This run uses the IHP SG13G2 PDK with a modified .lib file. The gates' delay, capacitance and power values were changed, so the results differ from those of the original IHP SG13G2. The other PDK files (.lef, .gds, wire RC) are unchanged.

**config.mk**
```make
export PLATFORM = ihp-sg13g2
export DESIGN_NAME = alu_mul_sequencer
export DESIGN_NICKNAME = d
export VERILOG_FILES = /design/src/rtl/alu_pkg.sv /design/src/rtl/alu_mul_sequencer.sv
export SDC_FILE = /design/constraint.sdc
export NUM_CORES = 1
export LEC_CHECK = 0
export BUFFER_PORTS_ARGS = -buffer_cell sg13g2_buf_2
export CAP_MARGIN = 20
export CORE_MARGIN = 20
export CORE_UTILIZATION = 55
export DETAILED_ROUTE_END_ITERATION = 10
export LIB_FILES = /design/modified/sg13g2_stdcell_typ_1p20V_25C.lib
export PLACE_DENSITY = 0.81
export SETUP_SLACK_MARGIN = 0.15
export SYNTH_ARGS = -nofsm -noshare
export SYNTH_HDL_FRONTEND = slang
export SYNTH_SLANG_ARGS = --single-unit
```
**constraint.sdc**
```tcl
create_clock -name CLK -period 1.6 [get_ports CLK]
set_input_delay 0.24 -clock CLK [delete_from_list [all_inputs] [get_ports CLK]]
set_output_delay 0.24 -clock CLK [all_outputs]
set_load 0.02 [all_outputs]
```
**src/rtl/alu_pkg.sv**
```systemverilog
// Shared ALU definitions: FunSel codes, ZCNO flag bit positions and the
// multiply sequencer state encoding.
package alu_pkg;

   localparam logic [3:0] FS_PASS_A = 4'b0000;
   localparam logic [3:0] FS_PASS_B = 4'b0001;
   localparam logic [3:0] FS_NOT_A  = 4'b0010;
   localparam logic [3:0] FS_NOT_B  = 4'b0011;
   localparam logic [3:0] FS_ADD    = 4'b0100;
   localparam logic [3:0] FS_ADDC   = 4'b0101;
   localparam logic [3:0] FS_SUB    = 4'b0110;
   localparam logic [3:0] FS_AND    = 4'b0111;
   localparam logic [3:0] FS_OR     = 4'b1000;
   localparam logic [3:0] FS_XOR    = 4'b1001;
   localparam logic [3:0] FS_NAND   = 4'b1010;
   localparam logic [3:0] FS_LSL    = 4'b1011;
   localparam logic [3:0] FS_LSR    = 4'b1100;
   localparam logic [3:0] FS_ASR    = 4'b1101;
   localparam logic [3:0] FS_CSL    = 4'b1110;
   localparam logic [3:0] FS_CSR    = 4'b1111;

   localparam int unsigned ZF = 3;
   localparam int unsigned CF = 2;
   localparam int unsigned NF = 1;
   localparam int unsigned OF = 0;

   typedef enum logic [2:0] {
      StIdle,
      StLoad,
      StIssue,
      StWait,
      StShift,
      StFix,
      StDone
   } seq_state_e;

endpackage

```
**src/rtl/alu_mul_sequencer.sv**
```systemverilog
// Shift-and-add 8x8 multiplier that borrows the external ALU for each partial sum.
// Optional signed operation is enabled with `define SIGNED_MUL_EN.
module alu_mul_sequencer
   import alu_pkg::*;
#(
   parameter int unsigned ALU_LAT = 1,
   parameter int unsigned NBITS   = 8
) (
   input  logic               CLK,
   input  logic               RST,
   input  logic               start,
`ifdef SIGNED_MUL_EN
   input  logic               signed_op,
`endif
   input  logic [NBITS-1:0]   mcand,
   input  logic [NBITS-1:0]   mplier,
   output logic               busy,
   output logic               done,
   output logic [2*NBITS-1:0] product,
   output logic               zero,
   output logic               hi_nz,
   output logic [NBITS-1:0]   alu_a,
   output logic [NBITS-1:0]   alu_b,
   output logic [3:0]         alu_funsel,
   input  logic [NBITS-1:0]   alu_out,
   input  logic [3:0]         alu_zcno
);

   localparam int unsigned PW = 2 * NBITS;
   localparam int unsigned CW = $clog2(NBITS);
   localparam int unsigned WW = (ALU_LAT > 1) ? $clog2(ALU_LAT) : 1;
   localparam logic [CW-1:0] CNT_LAST  = CW'(NBITS - 1);
   localparam logic [WW-1:0] WAIT_LAST = WW'(ALU_LAT - 1);

   seq_state_e       r_state;
   logic [NBITS-1:0] r_m;
   logic [NBITS-1:0] r_q;
   logic [NBITS-1:0] r_phi;
   logic [CW-1:0]    r_cnt;
   logic [WW-1:0]    r_wait;
   logic             r_busy;
   logic             r_done;
   logic [PW-1:0]    r_product;
   logic             r_zero;
   logic             r_hi_nz;
   logic [NBITS-1:0] r_alu_a;
   logic [NBITS-1:0] r_alu_b;
   logic [3:0]       r_alu_funsel;

   logic             w_c;
   logic [NBITS-1:0] w_phi_nx;
   logic [NBITS-1:0] w_q_nx;
   logic [NBITS-1:0] w_mc_in;
   logic [NBITS-1:0] w_mp_in;
   logic [PW-1:0]    w_res;
   logic             w_hi;
   logic             w_unused;

   // Pass-A leaves the ALU carry stale, so only an ADD may feed the shifted-in bit.
   assign w_c      = (r_alu_funsel == FS_ADD) & alu_zcno[CF];
   assign w_phi_nx = {w_c, alu_out[NBITS-1:1]};
   assign w_q_nx   = {alu_out[0], r_q[NBITS-1:1]};
   assign w_unused = ^{alu_zcno[ZF], alu_zcno[NF], alu_zcno[OF]};

`ifdef SIGNED_MUL_EN
   logic          r_neg;
   logic          r_sgn;
   logic [PW-1:0] w_raw;

   assign w_mc_in = (signed_op & mcand[NBITS-1])  ? (~mcand + 1'b1)  : mcand;
   assign w_mp_in = (signed_op & mplier[NBITS-1]) ? (~mplier + 1'b1) : mplier;
   assign w_raw   = {r_phi, r_q};
   assign w_res   = r_neg ? (~w_raw + 1'b1) : w_raw;
   // Signed fit: the upper byte plus the sign bit of the lower byte are all equal.
   assign w_hi    = r_sgn ? ~((&w_res[PW-1:NBITS-1]) | ~(|w_res[PW-1:NBITS-1]))
                          : (|w_res[PW-1:NBITS]);
`else
   assign w_mc_in = mcand;
   assign w_mp_in = mplier;
   assign w_res   = {w_phi_nx, w_q_nx};
   assign w_hi    = |w_res[PW-1:NBITS];
`endif

   always_ff @(posedge CLK) begin
      if (RST) begin
         r_state      <= StIdle;
         r_m          <= '0;
         r_q          <= '0;
         r_phi        <= '0;
         r_cnt        <= '0;
         r_wait       <= '0;
         r_busy       <= 1'b0;
         r_done       <= 1'b0;
         r_product    <= '0;
         r_zero       <= 1'b0;
         r_hi_nz      <= 1'b0;
         r_alu_a      <= '0;
         r_alu_b      <= '0;
         r_alu_funsel <= FS_PASS_A;
`ifdef SIGNED_MUL_EN
         r_neg        <= 1'b0;
         r_sgn        <= 1'b0;
`endif
      end else begin
         unique case (r_state)
            StIdle: begin
               if (start) begin
                  r_m     <= w_mc_in;
                  r_q     <= w_mp_in;
                  r_phi   <= '0;
                  r_busy  <= 1'b1;
                  r_state <= StLoad;
`ifdef SIGNED_MUL_EN
                  r_neg   <= signed_op & (mcand[NBITS-1] ^ mplier[NBITS-1]);
                  r_sgn   <= signed_op;
`endif
               end
            end
            StLoad: begin
               r_cnt        <= '0;
               r_alu_a      <= r_phi;
               r_alu_b      <= r_m;
               r_alu_funsel <= r_q[0] ? FS_ADD : FS_PASS_A;
               r_state      <= StIssue;
            end
            StIssue: begin
               r_wait  <= '0;
               r_state <= StWait;
            end
            StWait: begin
               if (r_wait == WAIT_LAST) begin
                  r_state <= StShift;
               end else begin
                  r_wait <= r_wait + 1'b1;
               end
            end
            StShift: begin
               r_phi <= w_phi_nx;
               r_q   <= w_q_nx;
               r_cnt <= r_cnt + 1'b1;
               if (r_cnt == CNT_LAST) begin
`ifdef SIGNED_MUL_EN
                  r_state <= StFix;
`else
                  r_product <= w_res;
                  r_zero    <= (w_res == '0);
                  r_hi_nz   <= w_hi;
                  r_done    <= 1'b1;
                  r_state   <= StDone;
`endif
               end else begin
                  r_alu_a      <= w_phi_nx;
                  r_alu_funsel <= w_q_nx[0] ? FS_ADD : FS_PASS_A;
                  r_state      <= StIssue;
               end
            end
            StFix: begin
               r_product <= w_res;
               r_zero    <= (w_res == '0);
               r_hi_nz   <= w_hi;
               r_done    <= 1'b1;
               r_state   <= StDone;
            end
            StDone: begin
               r_done  <= 1'b0;
               r_busy  <= 1'b0;
               r_state <= StIdle;
            end
            default: r_state <= StIdle;
         endcase
      end
   end

   assign busy       = r_busy;
   assign done       = r_done;
   assign product    = r_product;
   assign zero       = r_zero;
   assign hi_nz      = r_hi_nz;
   assign alu_a      = r_alu_a;
   assign alu_b      = r_alu_b;
   assign alu_funsel = r_alu_funsel;

endmodule

```
**ihp-sg13g2_excerpts/config.mk**
```make
# Excerpt of ihp-sg13g2/config.mk
# The design's config.mk overrides what is set with ?=.
export DONT_USE_CELLS += \
sg13g2_lgcp_1 \
sg13g2_sighold \
sg13g2_slgcp_1 \
sg13g2_dfrbp_2
export IO_PLACER_V ?= Metal2
export IO_PLACER_H ?= Metal3
export MIN_ROUTING_LAYER    ?= Metal2
export MAX_ROUTING_LAYER    ?= Metal5
```
**ihp-sg13g2_excerpts/tech.lef**
```lef
# Excerpt of ihp-sg13g2/lef/sg13g2_tech.lef
LAYER Metal1
  TYPE ROUTING ;
  DIRECTION HORIZONTAL ;
  PITCH 0.42 ;
  WIDTH 0.16 ;
END Metal1
LAYER Metal2
  TYPE ROUTING ;
  DIRECTION VERTICAL ;
  PITCH 0.48 ;
  WIDTH 0.20 ;
END Metal2
LAYER Metal3
  TYPE ROUTING ;
  DIRECTION HORIZONTAL ;
  PITCH 0.42 ;
  WIDTH 0.20 ;
END Metal3
LAYER Metal4
  TYPE ROUTING ;
  DIRECTION VERTICAL ;
  PITCH 0.48 ;
  WIDTH 0.20 ;
END Metal4
LAYER Metal5
  TYPE ROUTING ;
  DIRECTION HORIZONTAL ;
  PITCH 0.42 ;
  WIDTH 0.20 ;
END Metal5
# Excerpt of ihp-sg13g2/lef/sg13g2_stdcell.lef
SITE CoreSite
  CLASS CORE ;
  SIZE 0.48 BY 3.78 ;
END CoreSite
```
**ihp-sg13g2_excerpts/setRC.tcl**
```tcl
# Excerpt of ihp-sg13g2/setRC.tcl
# kohm/um and pF/um, for estimates until the routed wires are extracted.
set_layer_rc -layer Metal2 -resistance 2.53519E-03 -capacitance 1.69121E-04
set_layer_rc -layer Metal3 -resistance 1.54329E-03 -capacitance 1.82832E-04
set_layer_rc -layer Metal4 -resistance 6.31424E-04 -capacitance 1.66454E-04
set_layer_rc -layer Metal5 -resistance 6.84051E-04 -capacitance 8.57431E-05
set_wire_rc -signal -resistance 2.07259E-03 -capacitance 1.73072E-04
set_wire_rc -clock -resistance 2.48603E-03 -capacitance 1.44812E-04
```
**ihp-sg13g2_excerpts/modified/cells.lib**
```liberty
/* Modified .lib (not the original IHP SG13G2 values) */
/* An excerpt, not the whole library; the values are the modified ones that the flow read. It holds,
   for a selection of cell families, the type with the most total area after synthesis of run 1.
   Some cells of the worst setup path after layout of run 1 are included. Delay tables are given for
   some arcs of that path, cut to the rows and columns near its slews and loads. The other tables
   are samples, cut to their first index points. Everything else is left out. */
/* /design/modified/sg13g2_stdcell_typ_1p20V_25C.lib (modified) */
library (sg13g2_stdcell_typ_1p20V_25C) {
  delay_model : table_lookup;
  capacitive_load_unit (1,pf);
  leakage_power_unit : "1pW";
  time_unit : "1ns";
  voltage_unit : "1V";
  input_threshold_pct_fall : 50;
  input_threshold_pct_rise : 50;
  nom_voltage : 1.2;
  output_threshold_pct_fall : 50;
  output_threshold_pct_rise : 50;
  slew_lower_threshold_pct_fall : 20;
  slew_lower_threshold_pct_rise : 20;
  slew_upper_threshold_pct_fall : 80;
  slew_upper_threshold_pct_rise : 80;
  power_lut_template (POWER_7x7ds1) {
    variable_1 : input_transition_time;
    variable_2 : total_output_net_capacitance;
  }
  lu_table_template (TIMING_DELAY_7x7ds1) {
    variable_1 : input_net_transition;
    variable_2 : total_output_net_capacitance;
  }
  power_lut_template (passive_POWER_7x1ds1) {
    variable_1 : input_transition_time;
  }
  cell (sg13g2_a21oi_1) {
    area : 9.072;
    cell_leakage_power : 56.0937;
    pin (Y) {
      direction : "output";
      function : "!((A1*A2)+B1)";
      timing () {
        related_pin : "A1";
        timing_sense : negative_unate;
        timing_type : combinational;
        cell_rise (TIMING_DELAY_7x7ds1) {
          index_1 ("0.0186, 0.0966");
          index_2 ("0.001, 0.0234, 0.039");
          values ( \
            "0.0670816, 0.255545, 0.384292", \
            "0.103886, 0.301962, 0.431315" \
          );
        }
      }
      internal_power () {
        related_pin : "B1";
        rise_power (POWER_7x7ds1) {
          index_1 ("0.0186, 0.0966, 0.174");
          index_2 ("0.001, 0.0234, 0.039");
          values ( \
            "0.00240321, 0.0028827, 0.00283847", \
            "0.00233951, 0.00261601, 0.00266748", \
            "0.00250454, 0.00253398, 0.00259774" \
          );
        }
      }
    }
    pin (A1) {
      direction : "input";
      capacitance : 0.00250155;
      rise_capacitance : 0.00247831;
      fall_capacitance : 0.00252479;
    }
    pin (A2) {
      direction : "input";
      capacitance : 0.00253108;
      rise_capacitance : 0.00256953;
      fall_capacitance : 0.00249262;
    }
    pin (B1) {
      direction : "input";
      capacitance : 0.00238898;
      rise_capacitance : 0.0024475;
      fall_capacitance : 0.00233047;
    }
  }
  cell (sg13g2_a21oi_2) {
    area : 14.5152;
    pin (Y) {
      direction : "output";
      function : "!((A1*A2)+B1)";
      timing () {
        related_pin : "A2";
        timing_sense : negative_unate;
        timing_type : combinational;
        cell_rise (TIMING_DELAY_7x7ds1) {
          index_1 ("0.0186, 0.0966");
          index_2 ("0.001, 0.0468, 0.078");
          values ( \
            "0.0729234, 0.265584, 0.394756", \
            "0.112324, 0.312964, 0.442318" \
          );
        }
      }
    }
    pin (A1) {
      direction : "input";
      capacitance : 0.00482482;
      rise_capacitance : 0.00477923;
      fall_capacitance : 0.00487041;
    }
    pin (A2) {
      direction : "input";
      capacitance : 0.00504663;
      rise_capacitance : 0.00512223;
      fall_capacitance : 0.00497104;
    }
    pin (B1) {
      direction : "input";
      capacitance : 0.00468129;
      rise_capacitance : 0.00479877;
      fall_capacitance : 0.0045638;
    }
  }
  cell (sg13g2_and2_1) {
    area : 9.072;
    cell_leakage_power : 71.5572;
    pin (X) {
      direction : "output";
      function : "(A*B)";
      timing () {
        related_pin : "A";
        timing_sense : positive_unate;
        timing_type : combinational;
        cell_rise (TIMING_DELAY_7x7ds1) {
          index_1 ("0.0186, 0.0966");
          index_2 ("0.001, 0.0234");
          values ( \
            "0.0855238, 0.174256", \
            "0.127048, 0.217036" \
          );
        }
      }
    }
    pin (A) {
      direction : "input";
      capacitance : 0.0019832;
      rise_capacitance : 0.00198461;
      fall_capacitance : 0.00198178;
    }
    pin (B) {
      direction : "input";
      capacitance : 0.00197817;
      rise_capacitance : 0.00201981;
      fall_capacitance : 0.00193654;
    }
  }
  cell (sg13g2_buf_1) {
    area : 7.2576;
    cell_leakage_power : 72.8092;
    pin (X) {
      direction : "output";
      function : "A";
      timing () {
        related_pin : "A";
        timing_sense : positive_unate;
        timing_type : combinational;
        cell_rise (TIMING_DELAY_7x7ds1) {
          index_1 ("0.0186, 0.0966");
          index_2 ("0.001, 0.0234, 0.039");
          values ( \
            "0.0839945, 0.194882, 0.268526", \
            "0.140227, 0.252195, 0.325959" \
          );
        }
      }
    }
    pin (A) {
      direction : "input";
      capacitance : 0.00187861;
      rise_capacitance : 0.00190297;
      fall_capacitance : 0.00185426;
    }
  }
  cell (sg13g2_buf_8) {
    area : 23.5872;
    pin (X) {
      direction : "output";
      function : "A";
      timing () {
        related_pin : "A";
        timing_sense : positive_unate;
        timing_type : combinational;
        cell_rise (TIMING_DELAY_7x7ds1) {
          index_1 ("0.0186, 0.0966, 0.174, 0.3294");
          index_2 ("0.001, 0.1872");
          values ( \
            "0.094421, 0.217522", \
            "0.158317, 0.283405", \
            "0.199886, 0.328293", \
            "0.259996, 0.395945" \
          );
        }
      }
    }
    pin (A) {
      direction : "input";
      capacitance : 0.0071096;
      rise_capacitance : 0.00722835;
      fall_capacitance : 0.00699086;
    }
  }
  cell (sg13g2_dfrbpq_1) {
    area : 48.9888;
    cell_leakage_power : 362.466;
    pin (Q) {
      direction : "output";
      function : "IQ";
    }
    pin (CLK) {
      direction : "input";
      capacitance : 0.00213265;
      rise_capacitance : 0.0022864;
      fall_capacitance : 0.00195328;
      internal_power () {
        rise_power (passive_POWER_7x1ds1) {
          index_1 ("0.0186, 0.0966, 0.174");
          values ( \
            "0.0196633, 0.0189757, 0.0190227" \
          );
        }
      }
    }
    pin (D) {
      direction : "input";
      capacitance : 0.00109311;
      rise_capacitance : 0.00108534;
      fall_capacitance : 0.00110088;
    }
    pin (RESET_B) {
      direction : "input";
      capacitance : 0.00391673;
      rise_capacitance : 0.00392437;
      fall_capacitance : 0.00391035;
    }
    ff (IQ,IQN) {
      clear : "RESET_B'";
      clocked_on : "CLK";
      next_state : "D";
    }
  }
  cell (sg13g2_dfrbpq_2) {
    area : 50.8032;
    pin (Q) {
      direction : "output";
      function : "IQ";
      timing () {
        related_pin : "CLK";
        timing_sense : non_unate;
        timing_type : rising_edge;
        cell_rise (TIMING_DELAY_7x7ds1) {
          index_1 ("0.0186, 0.0966, 0.174");
          index_2 ("0.001, 0.0468, 0.078");
          values ( \
            "0.200975, 0.287094, 0.339365", \
            "0.246034, 0.332142, 0.384373", \
            "0.276858, 0.362947, 0.415129" \
          );
        }
      }
    }
    pin (CLK) {
      direction : "input";
      capacitance : 0.00213988;
      rise_capacitance : 0.00229388;
      fall_capacitance : 0.0019602;
    }
    pin (D) {
      direction : "input";
      capacitance : 0.00109593;
      rise_capacitance : 0.00108826;
      fall_capacitance : 0.00110359;
    }
    pin (RESET_B) {
      direction : "input";
      capacitance : 0.00395065;
      rise_capacitance : 0.00395863;
      fall_capacitance : 0.00394401;
    }
    ff (IQ,IQN) {
      clear : "RESET_B'";
      clocked_on : "CLK";
      next_state : "D";
    }
  }
  cell (sg13g2_inv_1) {
    area : 5.4432;
    cell_leakage_power : 37.1719;
    pin (Y) {
      direction : "output";
      function : "!(A)";
    }
    pin (A) {
      direction : "input";
      capacitance : 0.00283878;
      rise_capacitance : 0.00289001;
      fall_capacitance : 0.00278755;
    }
  }
  cell (sg13g2_inv_2) {
    area : 7.2576;
    pin (Y) {
      direction : "output";
      function : "!(A)";
      timing () {
        related_pin : "A";
        timing_sense : negative_unate;
        timing_type : combinational;
        cell_fall (TIMING_DELAY_7x7ds1) {
          index_1 ("0.0186, 0.0966");
          index_2 ("0.001, 0.0468");
          values ( \
            "0.0264733, 0.10965", \
            "0.0523537, 0.179391" \
          );
        }
      }
    }
    pin (A) {
      direction : "input";
      capacitance : 0.00561813;
      rise_capacitance : 0.00571864;
      fall_capacitance : 0.00551762;
    }
  }
  cell (sg13g2_mux2_1) {
    area : 18.144;
    cell_leakage_power : 118.243;
    pin (X) {
      direction : "output";
      function : "(!S*A0)+(S*A1)";
      timing () {
        related_pin : "A0";
        timing_sense : positive_unate;
        timing_type : combinational;
        cell_rise (TIMING_DELAY_7x7ds1) {
          index_1 ("0.0186, 0.0966, 0.174");
          index_2 ("0.001, 0.0234, 0.039");
          values ( \
            "0.128308, 0.243, 0.315092", \
            "0.185985, 0.301217, 0.373466", \
            "0.225233, 0.341916, 0.414397" \
          );
        }
      }
    }
    pin (A0) {
      direction : "input";
      capacitance : 0.00264152;
      rise_capacitance : 0.00268186;
      fall_capacitance : 0.00260118;
    }
    pin (A1) {
      direction : "input";
      capacitance : 0.00274038;
      rise_capacitance : 0.00278056;
      fall_capacitance : 0.0027002;
    }
    pin (S) {
      direction : "input";
      capacitance : 0.00479779;
      rise_capacitance : 0.00484176;
      fall_capacitance : 0.00475383;
    }
  }
  cell (sg13g2_nand2_1) {
    area : 7.2576;
    cell_leakage_power : 56.0595;
    pin (Y) {
      direction : "output";
      function : "!(A*B)";
      timing () {
        related_pin : "B";
        timing_sense : negative_unate;
        timing_type : combinational;
        cell_fall (TIMING_DELAY_7x7ds1) {
          index_1 ("0.0186, 0.0966");
          index_2 ("0.001, 0.0234, 0.039");
          values ( \
            "0.0399694, 0.14612, 0.218719", \
            "0.0680516, 0.188168, 0.261662" \
          );
        }
      }
      internal_power () {
        related_pin : "B";
        rise_power (POWER_7x7ds1) {
          index_1 ("0.0186, 0.0966, 0.174");
          index_2 ("0.001, 0.0234");
          values ( \
            "0.00268541, 0.00288852", \
            "0.0024754, 0.00270112", \
            "0.00263556, 0.00261622" \
          );
        }
      }
    }
    pin (A) {
      direction : "input";
      capacitance : 0.00207787;
      rise_capacitance : 0.0021079;
      fall_capacitance : 0.00204784;
    }
    pin (B) {
      direction : "input";
      capacitance : 0.00214425;
      rise_capacitance : 0.00222914;
      fall_capacitance : 0.00205934;
    }
  }
  cell (sg13g2_nor3_1) {
    area : 9.072;
    cell_leakage_power : 36.132;
    pin (Y) {
      direction : "output";
      function : "!(A+B+C)";
      timing () {
        related_pin : "A";
        timing_sense : negative_unate;
        timing_type : combinational;
        cell_rise (TIMING_DELAY_7x7ds1) {
          index_1 ("0.0186, 0.0966");
          index_2 ("0.001, 0.0234, 0.039");
          values ( \
            "0.0813726, 0.292138, 0.436871", \
            "0.10848, 0.321163, 0.466349" \
          );
        }
      }
    }
    pin (A) {
      direction : "input";
      capacitance : 0.00228834;
      rise_capacitance : 0.0022573;
      fall_capacitance : 0.00231938;
    }
    pin (B) {
      direction : "input";
      capacitance : 0.00229692;
      rise_capacitance : 0.00228961;
      fall_capacitance : 0.00230423;
    }
    pin (C) {
      direction : "input";
      capacitance : 0.00220306;
      rise_capacitance : 0.0022619;
      fall_capacitance : 0.00214422;
    }
  }
  cell (sg13g2_o21ai_1) {
    area : 9.072;
    cell_leakage_power : 75.984;
    pin (Y) {
      direction : "output";
      function : "!((A1+A2)*B1)";
      timing () {
        related_pin : "A1";
        timing_sense : negative_unate;
        timing_type : combinational;
        cell_rise (TIMING_DELAY_7x7ds1) {
          index_1 ("0.0186, 0.0966, 0.174");
          index_2 ("0.001, 0.0234");
          values ( \
            "0.0768677, 0.257171", \
            "0.109651, 0.294437", \
            "0.130967, 0.32633" \
          );
        }
      }
    }
    pin (A1) {
      direction : "input";
      capacitance : 0.00259609;
      rise_capacitance : 0.00266742;
      fall_capacitance : 0.00252477;
    }
    pin (A2) {
      direction : "input";
      capacitance : 0.00257226;
      rise_capacitance : 0.00271621;
      fall_capacitance : 0.00242832;
    }
    pin (B1) {
      direction : "input";
      capacitance : 0.00247142;
      rise_capacitance : 0.00254071;
      fall_capacitance : 0.00240212;
    }
  }
  cell (sg13g2_or2_1) {
    area : 9.072;
    cell_leakage_power : 50.5538;
    pin (X) {
      direction : "output";
      function : "(A+B)";
      timing () {
        related_pin : "A";
        timing_sense : positive_unate;
        timing_type : combinational;
        cell_rise (TIMING_DELAY_7x7ds1) {
          index_1 ("0.0186, 0.0966, 0.174");
          index_2 ("0.001, 0.0234, 0.039");
          values ( \
            "0.108224, 0.234895, 0.318286", \
            "0.179578, 0.307254, 0.390747", \
            "0.225594, 0.354939, 0.438353" \
          );
        }
      }
    }
    pin (A) {
      direction : "input";
      capacitance : 0.00190094;
      rise_capacitance : 0.00189366;
      fall_capacitance : 0.00190821;
    }
    pin (B) {
      direction : "input";
      capacitance : 0.00176878;
      rise_capacitance : 0.0018087;
      fall_capacitance : 0.00172886;
    }
  }
  cell (sg13g2_tiehi) {
    area : 7.2576;
    cell_leakage_power : 23.2264;
    pin (L_HI) {
      direction : "output";
      function : "1";
    }
  }
  cell (sg13g2_xnor2_1) {
    area : 14.5152;
    cell_leakage_power : 101.279;
    pin (Y) {
      direction : "output";
      function : "!(A^B)";
      timing () {
        related_pin : "A";
        timing_sense : non_unate;
        timing_type : combinational;
        cell_rise (TIMING_DELAY_7x7ds1) {
          index_1 ("0.0186, 0.0966, 0.174");
          index_2 ("0.001, 0.0234");
          values ( \
            "0.0598357, 0.205057", \
            "0.0901316, 0.240441", \
            "0.108952, 0.271004" \
          );
        }
      }
    }
    pin (A) {
      direction : "input";
      capacitance : 0.00460987;
      rise_capacitance : 0.00463708;
      fall_capacitance : 0.00458265;
    }
    pin (B) {
      direction : "input";
      capacitance : 0.00417241;
      rise_capacitance : 0.00418988;
      fall_capacitance : 0.00415495;
    }
  }
}
```
# results with the modified .lib
# Word level (Yosys, flattened, before mapping)
# Index checks and enable logic that the tools add are counted.
# op_classes
addsub	2
n_eq_ne	12
mux	27
n_bitwise	1
n_reduce_logical	16
# ops
op	count
8-bit one-hot mux with 2 select lines	3
16-bit one-hot mux with 2 select lines	1
8-bit two-way mux	3
3-bit one-hot mux with 6 select lines	1
16-bit logical NOT	1
16-bit two-way mux	1
3-bit two-way mux	5
2-bit AND reduction	7
3-bit equality test, second input constant	4
2-bit nonzero test	5
2-bit inequality test, second input constant	4
1-bit one-hot mux with 2 select lines	4
4-bit one-hot mux with 2 select lines	1
8-bit OR reduction	1
3-bit by 2-bit equality test with 1-bit output, second input constant	2
3-bit one-hot mux with 2 select lines	1
1-bit two-way mux	5
4-bit by 3-bit equality test with 1-bit output, second input constant	1
4-bit two-way mux	1
3-bit by 1-bit adder with 3-bit output, second input constant	1
3-bit by 1-bit equality test with 1-bit output, second input constant	1
3-bit logical NOT	1
1-bit one-hot mux with 3 select lines	1
3-bit nonzero test	1
other kinds (2)	2
# word_totals
ff_bits	71
inputBits	31
output_inout_bits	40
elab_cells	72

# Depth between registers and ports, before layout
# Gate-level depths: netlist of run 1.
# depth
word_depth	5
mapped_depth	7
ltp_nobuf	4

# Least setup slack after synthesis of run 1
# OpenSTA, ideal clock, no wires.
# synth_path
kind	reg2reg
from	register r_state[0]
to	register r_alu_a[7], in the netlist alu_a[7]
setup_ns	0.155
arrival_ns	1.211
t_required_ns	1.445
path_slack_ns	0.234
stages_incl_launch_ff	8
path_buffers	3
synth_period_minus_slack_ns	1.366
cell_sequence	dfrbpq_1 > buf_8 > or2_1 > buf_4 > buf_8 > o21ai_1 > a21oi_1 > mux2_1
# synth_via
elab_chain_len	3
elab_cells_between_ends	6
classes_between	eq/ne: 3; mux: 1; reduce/logical: 2
# synth_lines
element	line	text
from (decl)	alu_mul_sequencer.sv:35	seq_state_e r_state;
from (signal assigned)	alu_mul_sequencer.sv:86	r_state <= StIdle;
from (signal assigned)	alu_mul_sequencer.sv:112	r_state <= StLoad;
from (signal assigned)	alu_mul_sequencer.sv:124	r_state <= StIssue;
3-bit equality test / 3-bit by 1-bit equality test with 1-bit output (equally long branches)	alu_mul_sequencer.sv:105	unique case (r_state)
2-bit inequality test (no source line) / 2-bit nonzero test (equally long branches)	-	
2-bit AND reduction (no source line)	-	
to (signal assigned)	alu_mul_sequencer.sv:121	r_alu_a <= r_phi;
to (signal assigned)	alu_mul_sequencer.sv:152	r_alu_a <= w_phi_nx;
to (decl)	alu_mul_sequencer.sv:46	logic [NBITS-1:0] r_alu_a;
# Several ways; a longest one is shown, not always the timed one.
# A chain may end at the register's enable or synchronous reset.

# Final worst setup path of run 1
# layout_path
from	register r_state[0]
to	register r_product[14], in the netlist product[14]
# layout_via
elab_chain_len	3
elab_cells_between_ends	6
classes_between	eq/ne: 3; mux: 1; reduce/logical: 2
# layout_lines
element	line	text
3-bit equality test	alu_mul_sequencer.sv:105	
2-bit inequality test (no source line) / 2-bit nonzero test (equally long branches)	-	
2-bit AND reduction (no source line)	-	
to (signal assigned)	alu_mul_sequencer.sv:145	r_product <= w_res;
to (signal assigned)	alu_mul_sequencer.sv:158	r_product <= w_res;
to (decl)	alu_mul_sequencer.sv:43	logic [PW-1:0] r_product;
# Several ways; a longest one is shown, not always the timed one.

# Use of the excerpt's cells after synthesis of run 1
# synth_cell_usage
cell	count	total_area_um2
dfrbpq_1	67	3282.2
nand2_1	59	428.2
a21oi_1	46	417.3
mux2_1	18	326.6
o21ai_1	29	263.1
buf_1	18	130.6
and2_1	13	117.9
nor3_1	12	108.9
buf_8	3	70.8
a21oi_2	3	43.5
inv_1	6	32.7
or2_1	2	18.1
xnor2_1	1	14.5
tiehi	1	7.3
types not in the excerpt (14)	71	689.4
total	349	5951.2

# Slew, load and delay along the final worst setup path of run 1
# With extracted wires. A load is pins plus wire; the timer also models wire resistance, so a delay can differ from the table's value at that load.
# layout_launch
kind	reg2reg
launch_clk_at_ns	0.5625
# layout_path_arcs
cell	pins	edge_in_out	wire_delay_in_ns	input_slew_ns	output_load_pF	cell_delay_ns	t_out_ns
dfrbpq_2	CLK -> Q	rise -> rise	0.0000	0.0587	0.0255	0.2700	0.8325
buf_8	A -> X	rise -> rise	0.0005	0.0759	0.0115	0.1484	0.9813
buf_1	A -> X	rise -> rise	0.0000	0.0372	0.0111	0.1474	1.1288
inv_2	A -> Y	rise -> fall	0.0001	0.0908	0.0110	0.0775	1.2064
a21oi_2	A2 -> Y	fall -> rise	0.0002	0.0522	0.0329	0.2262	1.4328
buf_8	A -> X	rise -> rise	0.0006	0.2269	0.0274	0.2388	1.6722
nand2_1	B -> Y	rise -> fall	0.0005	0.0610	0.0074	0.0878	1.7604
a21oi_1	A1 -> Y	fall -> rise	0.0001	0.0679	0.0030	0.1074	1.8679
# layout_path_end
arrival_ns	1.8679
t_required_ns	1.9954
path_slack_ns	0.1275

# results with the modified .lib
==> flow_metrics.py, run 1 <==
metrics = {
    "outcome": {
        "status": "finished with violations",
        "violations": "fanout limit",
    },
    "clocking": {
        "clock_sinks": 67,
        "cts_root_buf": "buf_4",
        "path_clk_slew_ns": 0.06,
        "h-tree-depth": 4,
        "cts_buffer_depth": 2,
        "tritoncts": "done",
        "numCtsBuffers": 17,
        "clk_latency_ns": 0.57,
    },
    "global_routing": {
        "grt.busiest_layer": "Metal2",
        "grt.overflow.total": 0,
        "grt_pass1_vias": 2855,
        "gr-usage-metal4": 0,
        "grt_max_degree": 17,
        "metal2_usage": 0.207,
        "grtUsagemetal3": 0.118,
        "grtUsageTotal": 0.0785,
        "grt_first_pass_wirelength_um": 18500,
        "antenna_found_initial": 0,
    },
    "yosys": {
        "avgSynthCellArea_sq_um": 17.1,
        "syn_area_sq_um": 5950,
        "synth_warnings": 1,
        "ys.flop_type": "dfrbpq_1",
        "ys_seq_area_frac": 0.552,
        "synthTopCellsByArea": "dfrbpq_1 (55%), nand2_1 (7.2%), a21oi_1 (7.0%), mux2_1 (5.5%), o21ai_1 (4.4%)",
        "yosysMostFrequentCell": "dfrbpq_1",
        "synth_commonest_cells": "dfrbpq_1 (67), nand2_1 (59), a21oi_1 (46), o21ai_1 (29)",
        "synth_top_cell_by_area": "dfrbpq_1",
        "netlist-cell-type-count": 28,
        "ys_ff_latch": 67,
        "syn_inst": 349,
        "synth_top_area_frac": 0.552,
    },
    "final_layout": {
        "fin_util": 0.789,
        "stdcell_area_sq_um": 8040,
        "drive_gt1_frac": 0.259,
        "synthToLayoutAreaGrowth_pct": 35.0,
        "diodes": 0,
        "fill_cells": 398,
        "nets": 561,
    },
    "power": {
        "ir_drop_v": 0.0105,
        "p_leak_nw": 103,
        "powerDensity_nw_per_um2": 773,
    },
    "placement": {
        "globalplace.congestion": 0.540,
        "dpl_cell_area_sq_um": 6990,
        "dp_hpwl_um": 8890,
        "io_buffers": 64,
    },
    "route": {
        "first_pass_iters": 6,
        "post_drt_wl_per_cell_um": 23.1,
        "drt_iter0_drc": 167,
        "via_per_inst": 5.48,
        "vias": 2967,
        "routed_wl_um": 12500,
        "antenna_left": 0,
        "drc_errors": 0,
    },
    "critical_path": {
        "cp_max_fo": 7,
        "cp_cell_sequence": "buf_8 -> buf_1 -> inv_2 -> a21oi_2 -> buf_8 -> nand2_1 -> a21oi_1",
        "required_ns": 2.00,
        "worstSetupEndpointType": "register",
        "cp_common_cell": "buf_8",
        "slowest_stage": "dfrbpq_2",
        "ff2ff_path_depth": 7,
        "cp_num_cells": 7,
        "slowest_delay_ns": 0.27,
        "arrival_ns": 1.87,
        "critPathBufInv": 4,
        "cp-start-kind": "register",
        "critPathTopFamily": "buffers and inverters",
        "path_class": "register to register",
    },
    "timing": {
        "drv_slew": 0,
        "finalHoldViolCount": 0,
        "rsz0062_at_grt": "yes",
        "finalSetupViolCount": 0,
        "max_freq_ghz": 0.679,
        "period_needed_ns": 1.47,
        "fin_crit_sh": 0.920,
        "fanout_violations": 1,
        "fin_worst_skew_ns": 0.00682,
        "worst_slew_pin_slew_ns": 0.404,
        "max_slew_margin": 0.839,
    },
    "hold_path": {
        "hold_path_class": "input port to register",
        "whs_path_depth": 4,
    },
    "floorplan": {
        "start_util": 0.584,
        "die_h_um": 144,
        "io_pins": 71,
        "die_w_um": 144,
        "dieArea_sq_um": 20700,
        "tap_cells": 0,
        "num_rows": 26,
        "coreArea_sq_um": 10200,
    },
    "run": {
        "drv_cap": 0,
    },
}
==> worst min-delay path: stages <==
cell	delay (ns)
buf_2	0.09
o21ai_1	0.04
and3_1	0.15
nor3_1	0.04
==> power breakdown <==
part / switching [W] / total [W] / internal (W)
clock: 0.000414 / 0.00157 / 0.00115
sequential: 0.0000310 / 0.00418 / 0.00415
combinational: 0.000193 / 0.000459 / 0.000266
total: 0.000638 / 0.00621 / 0.00557
==> cell type report <==
| cell class | instances | area (sq um) | area share |
|---|---|---|---|
| flip-flops and latches | 67 | 3290 | 0.410 |
| multi-input cells | 244 | 2390 | 0.298 |
| repair buffers | 124 | 1300 | 0.161 |
| clock buffers | 30 | 510 | 0.0634 |
| tie cells | 70 | 508 | 0.0632 |
| inverters | 6 | 36.3 | 0.00452 |
==> flip-flops by register name, indices dropped and copies added, names as in the netlist, 3 cells and up <==
name and cells:
r_m 8, r_cnt 3, alu_a 8, r_q 8, product 16, alu_b 8, r_state 3, r_phi 8
==> layer usage <==
layer / routed length, um / share of wire
Metal2: 7190 / 0.58
Metal3: 5030 / 0.40
Metal4: 265 / 0.021
Metal5: 0 / 0
==> repair_timing <==
item | CTS | global route
pin swaps | 3 | 12
endpoints found under the hold margin | 13 | 1
setup buffers | 4 | 10
endpoints found under the setup margin | 49 | 50
hold buffers | 9 | 1
resized for setup | 21 | 30
==> logic make-up after synthesis <==
logic type	after synthesis	share of synthesized area
xor gates and xnor gates	1	0.00244
muxes	18	0.0549
AOI/OAI and AO/OA	80	0.126
other	2	0.00244
DFF	67	0.552
and+or+nand+nor	145	0.207
buffers and inverters	36	0.0558
==> cells in the final DEF, fill, tap and decap left out, drive strengths merged <==
cell type    synthesis  final
nand4                2      2
nor4                 2      2
dfrbpq              67     67
xnor2                1      1
and2                13     13
buf                 30    144
tiehi                1     67
mux2                18     18
nand3               18     18
a22oi                1      1
nand2b               1      1
inv                  6      6
nand2               59     59
and3                 9      9
nor3                12     12
nor2b               11     11
o21ai               29     29
dlygate4sd3          0     10
tielo                1      3
nor2                14     14
nand3b               2      2
a21o                 1      1
or2                  2      2
a21oi               49     49
==> path summary, 6_finish.rpt <==
path / startpoint / endpoint / slack, ns
worst max register to register: r_state[0] / product[14] / 0.13
worst min-delay path: mplier[2] / r_q[2] / 0.03
worst min register to register: zero / zero / 0.38
worst max-delay path: r_state[0] / product[14] / 0.13
==> per-stage QoR <==
step | setup slack, ns | power (W) | setup TNS [ns] | std cells | hold slack (ns)
3_5_place_dp | -0.00393 | 0.00460 | -0.00393 | 487 | 0.346
6_report | 0.128 | 0.00621 | 0 | 541 | 0.0319
4_1_cts | 0.150 | 0.00616 | 0 | 530 | 0.00555
2_1_floorplan | 0.234 | 0.00453 | 0 | 417 | 0.336
5_1_grt | 0.0257 | 0.00634 | 0 | 541 | 0.00557
3_3_place_gp | 0.0590 | 0.00459 | 0 | 487 | 0.342
Note: power is estimated with default switching activity, not from simulation.
==> run 2: changes to the inputs <==
- HOLD_SLACK_MARGIN: unset -> 0.06
# results with the modified .lib
==> run 2 against run 1 <==
Effect of this change: the flow still finishes with violations (fanout limit); total power up 0.12%; register-to-register slack about the same; combinational power about the same; non-clock buffer count up 14; fmax about the same; routed wire length up 4.3%; die area unchanged; sequential power about the same; design area up 1.7%; first-iteration DRC count up 13%; critical path type unchanged; critical endpoint is now product[15]; largest cell class unchanged; highest routed layer unchanged.
==> flow_metrics.py, run 2 (synthesis gave the netlist of run 1 again) <==
metrics = {
    "final_layout": {
        "layout_common_cells": "buf_2 (90), tiehi (67), dfrbpq_1 (62)",
        "drive_gt1_frac": 0.243,
        "stdcell_area_sq_um": 8170,
        "synthToLayoutAreaGrowth_pct": 37.3,
        "fill_cells": 381,
        "fin_util": 0.802,
        "layout_commonest_cell": "buf_2",
        "nets": 575,
        "largest_reg_flops": 16,
        "diodes": 0,
    },
    "timing": {
        "max_freq_ghz": 0.680,
        "fin_crit_sh": 0.920,
        "period_needed_ns": 1.47,
        "holdWs_ns": 0.0910,
        "rsz0062_at_grt": "yes",
        "fanout_violations": 1,
        "tns_ns": 0,
        "fin_worst_skew_ns": 0.00578,
        "drv_slew": 0,
        "finalHoldViolCount": 0,
        "max_slew_margin": 0.830,
        "finalSetupViolCount": 0,
        "worst_slew_pin_slew_ns": 0.427,
    },
    "clocking": {
        "cts_buffer_depth": 2,
        "cts_root_buf": "buf_4",
        "path_clk_slew_ns": 0.06,
        "tritoncts": "done",
        "h-tree-depth": 4,
        "clk_latency_ns": 0.56,
        "clock_sinks": 67,
        "numCtsBuffers": 17,
    },
    "route": {
        "routed_wl_um": 13000,
        "vias": 3050,
        "antenna_left": 0,
        "drc_errors": 0,
        "drt_iter0_drc": 188,
        "via_per_inst": 5.50,
        "post_drt_wl_per_cell_um": 23.5,
        "first_pass_iters": 4,
    },
    "power": {
        "ir_drop_v": 0.00777,
        "powerDensity_nw_per_um2": 761,
        "p_leak_nw": 101,
    },
    "critical_path": {
        "cp-start-kind": "register",
        "worstSetupEndpointType": "register",
        "arrival_ns": 1.87,
        "cp_max_fo": 7,
        "required_ns": 2.00,
        "path_class": "register to register",
    },
    "global_routing": {
        "grt_first_pass_wirelength_um": 19000,
        "antenna_found_initial": 0,
        "grt_pass1_vias": 2933,
        "grtUsageTotal": 0.0806,
        "grt.overflow.total": 0,
        "grt_max_degree": 17,
    },
    "hold_path": {
        "hold_path_class": "input port to register",
    },
    "floorplan": {
        "die_h_um": 144,
        "dieArea_sq_um": 20700,
        "tap_cells": 0,
        "die_w_um": 144,
        "io_pins": 71,
        "start_util": 0.584,
        "coreArea_sq_um": 10200,
        "num_rows": 26,
    },
    "outcome": {
        "violations": "fanout limit",
        "status": "finished with violations",
    },
    "placement": {
        "dp_hpwl_um": 8890,
        "globalplace.congestion": 0.540,
        "dpl_cell_area_sq_um": 6990,
        "io_buffers": 64,
    },
    "run": {
        "drv_cap": 0,
    },
}
==> run 2: cell count changes in the layout (fill, tap and decap cells not counted), moves of 4 or more <==
| cell | delta |
|---|---|
| buf_2 | +6 |
| a21oi_2 | -5 |
| a21oi_1 | +5 |
| buf_8 | -4 |
| dlygate4sd3_1 | +13 |
==> run 2: final cells by class <==
class	instances	area, sq um	share of cell area
Clock buffer	30	510	0.0624
Inverter	6	34.5	0.00422
Multi-Input combinational cell	244	2360	0.289
Timing Repair Buffer	138	1460	0.179
Tie cell	70	508	0.0622
Sequential cell	67	3290	0.403
==> run 2: worst max-delay path, cell delays in order (launching register included) <==
cell      delay, ns
dfrbpq_2       0.29
buf_8          0.17
nor2b_2        0.12
o21ai_1        0.20
buf_1          0.21
or2_1          0.22
a21oi_1        0.11
==> run 2: stage by stage <==
| step | cells | setup WS [ns] | total power [W] |
|---|---|---|---|
| 3_5_place_dp | 487 | -0.00393 | 0.00460 |
| 6_report | 555 | 0.129 | 0.00622 |
| 3_3_place_gp | 487 | 0.0590 | 0.00459 |
| 5_1_grt | 555 | 0.0373 | 0.00634 |
| 2_1_floorplan | 417 | 0.234 | 0.00453 |
| 4_1_cts | 542 | 0.150 | 0.00618 |
==> run 2: metal layers <==
layer,vias to the layer above,track usage,wire (um)
Metal1,1562,-,-
Metal4,0,0,474
Metal3,104,0.120,5160
Metal2,1384,0.215,7390
Metal5,-,0,0
==> run 2: power breakdown <==
group / switching (W) / total [W] / internal (W)
clock: 0.000417 / 0.00157 / 0.00115
sequential: 0.0000328 / 0.00419 / 0.00415
combinational: 0.000197 / 0.000462 / 0.000266
total: 0.000646 / 0.00622 / 0.00557
==> run 2: path summary, 6_finish.rpt <==
check	start	to	slack [ns]	cells past startpoint
setup / recovery	r_state[2]	product[15]	0.13	6
hold / removal	mcand[5]	r_m[5]	0.09	3
setup reg to reg	r_state[2]	product[15]	0.13	6
hold reg to reg	zero	zero	0.37	2
==> run 2: repair_timing <==
| item | CTS | global route |
|---|---|---|
| endpoints found under the setup margin | 49 | 49 |
| endpoints found under the hold margin | 29 | 2 |
| pin swaps | 3 | 8 |
| gates resized for setup | 21 | 21 |
| hold buffers | 21 | 2 |
| setup buffers | 4 | 11 |
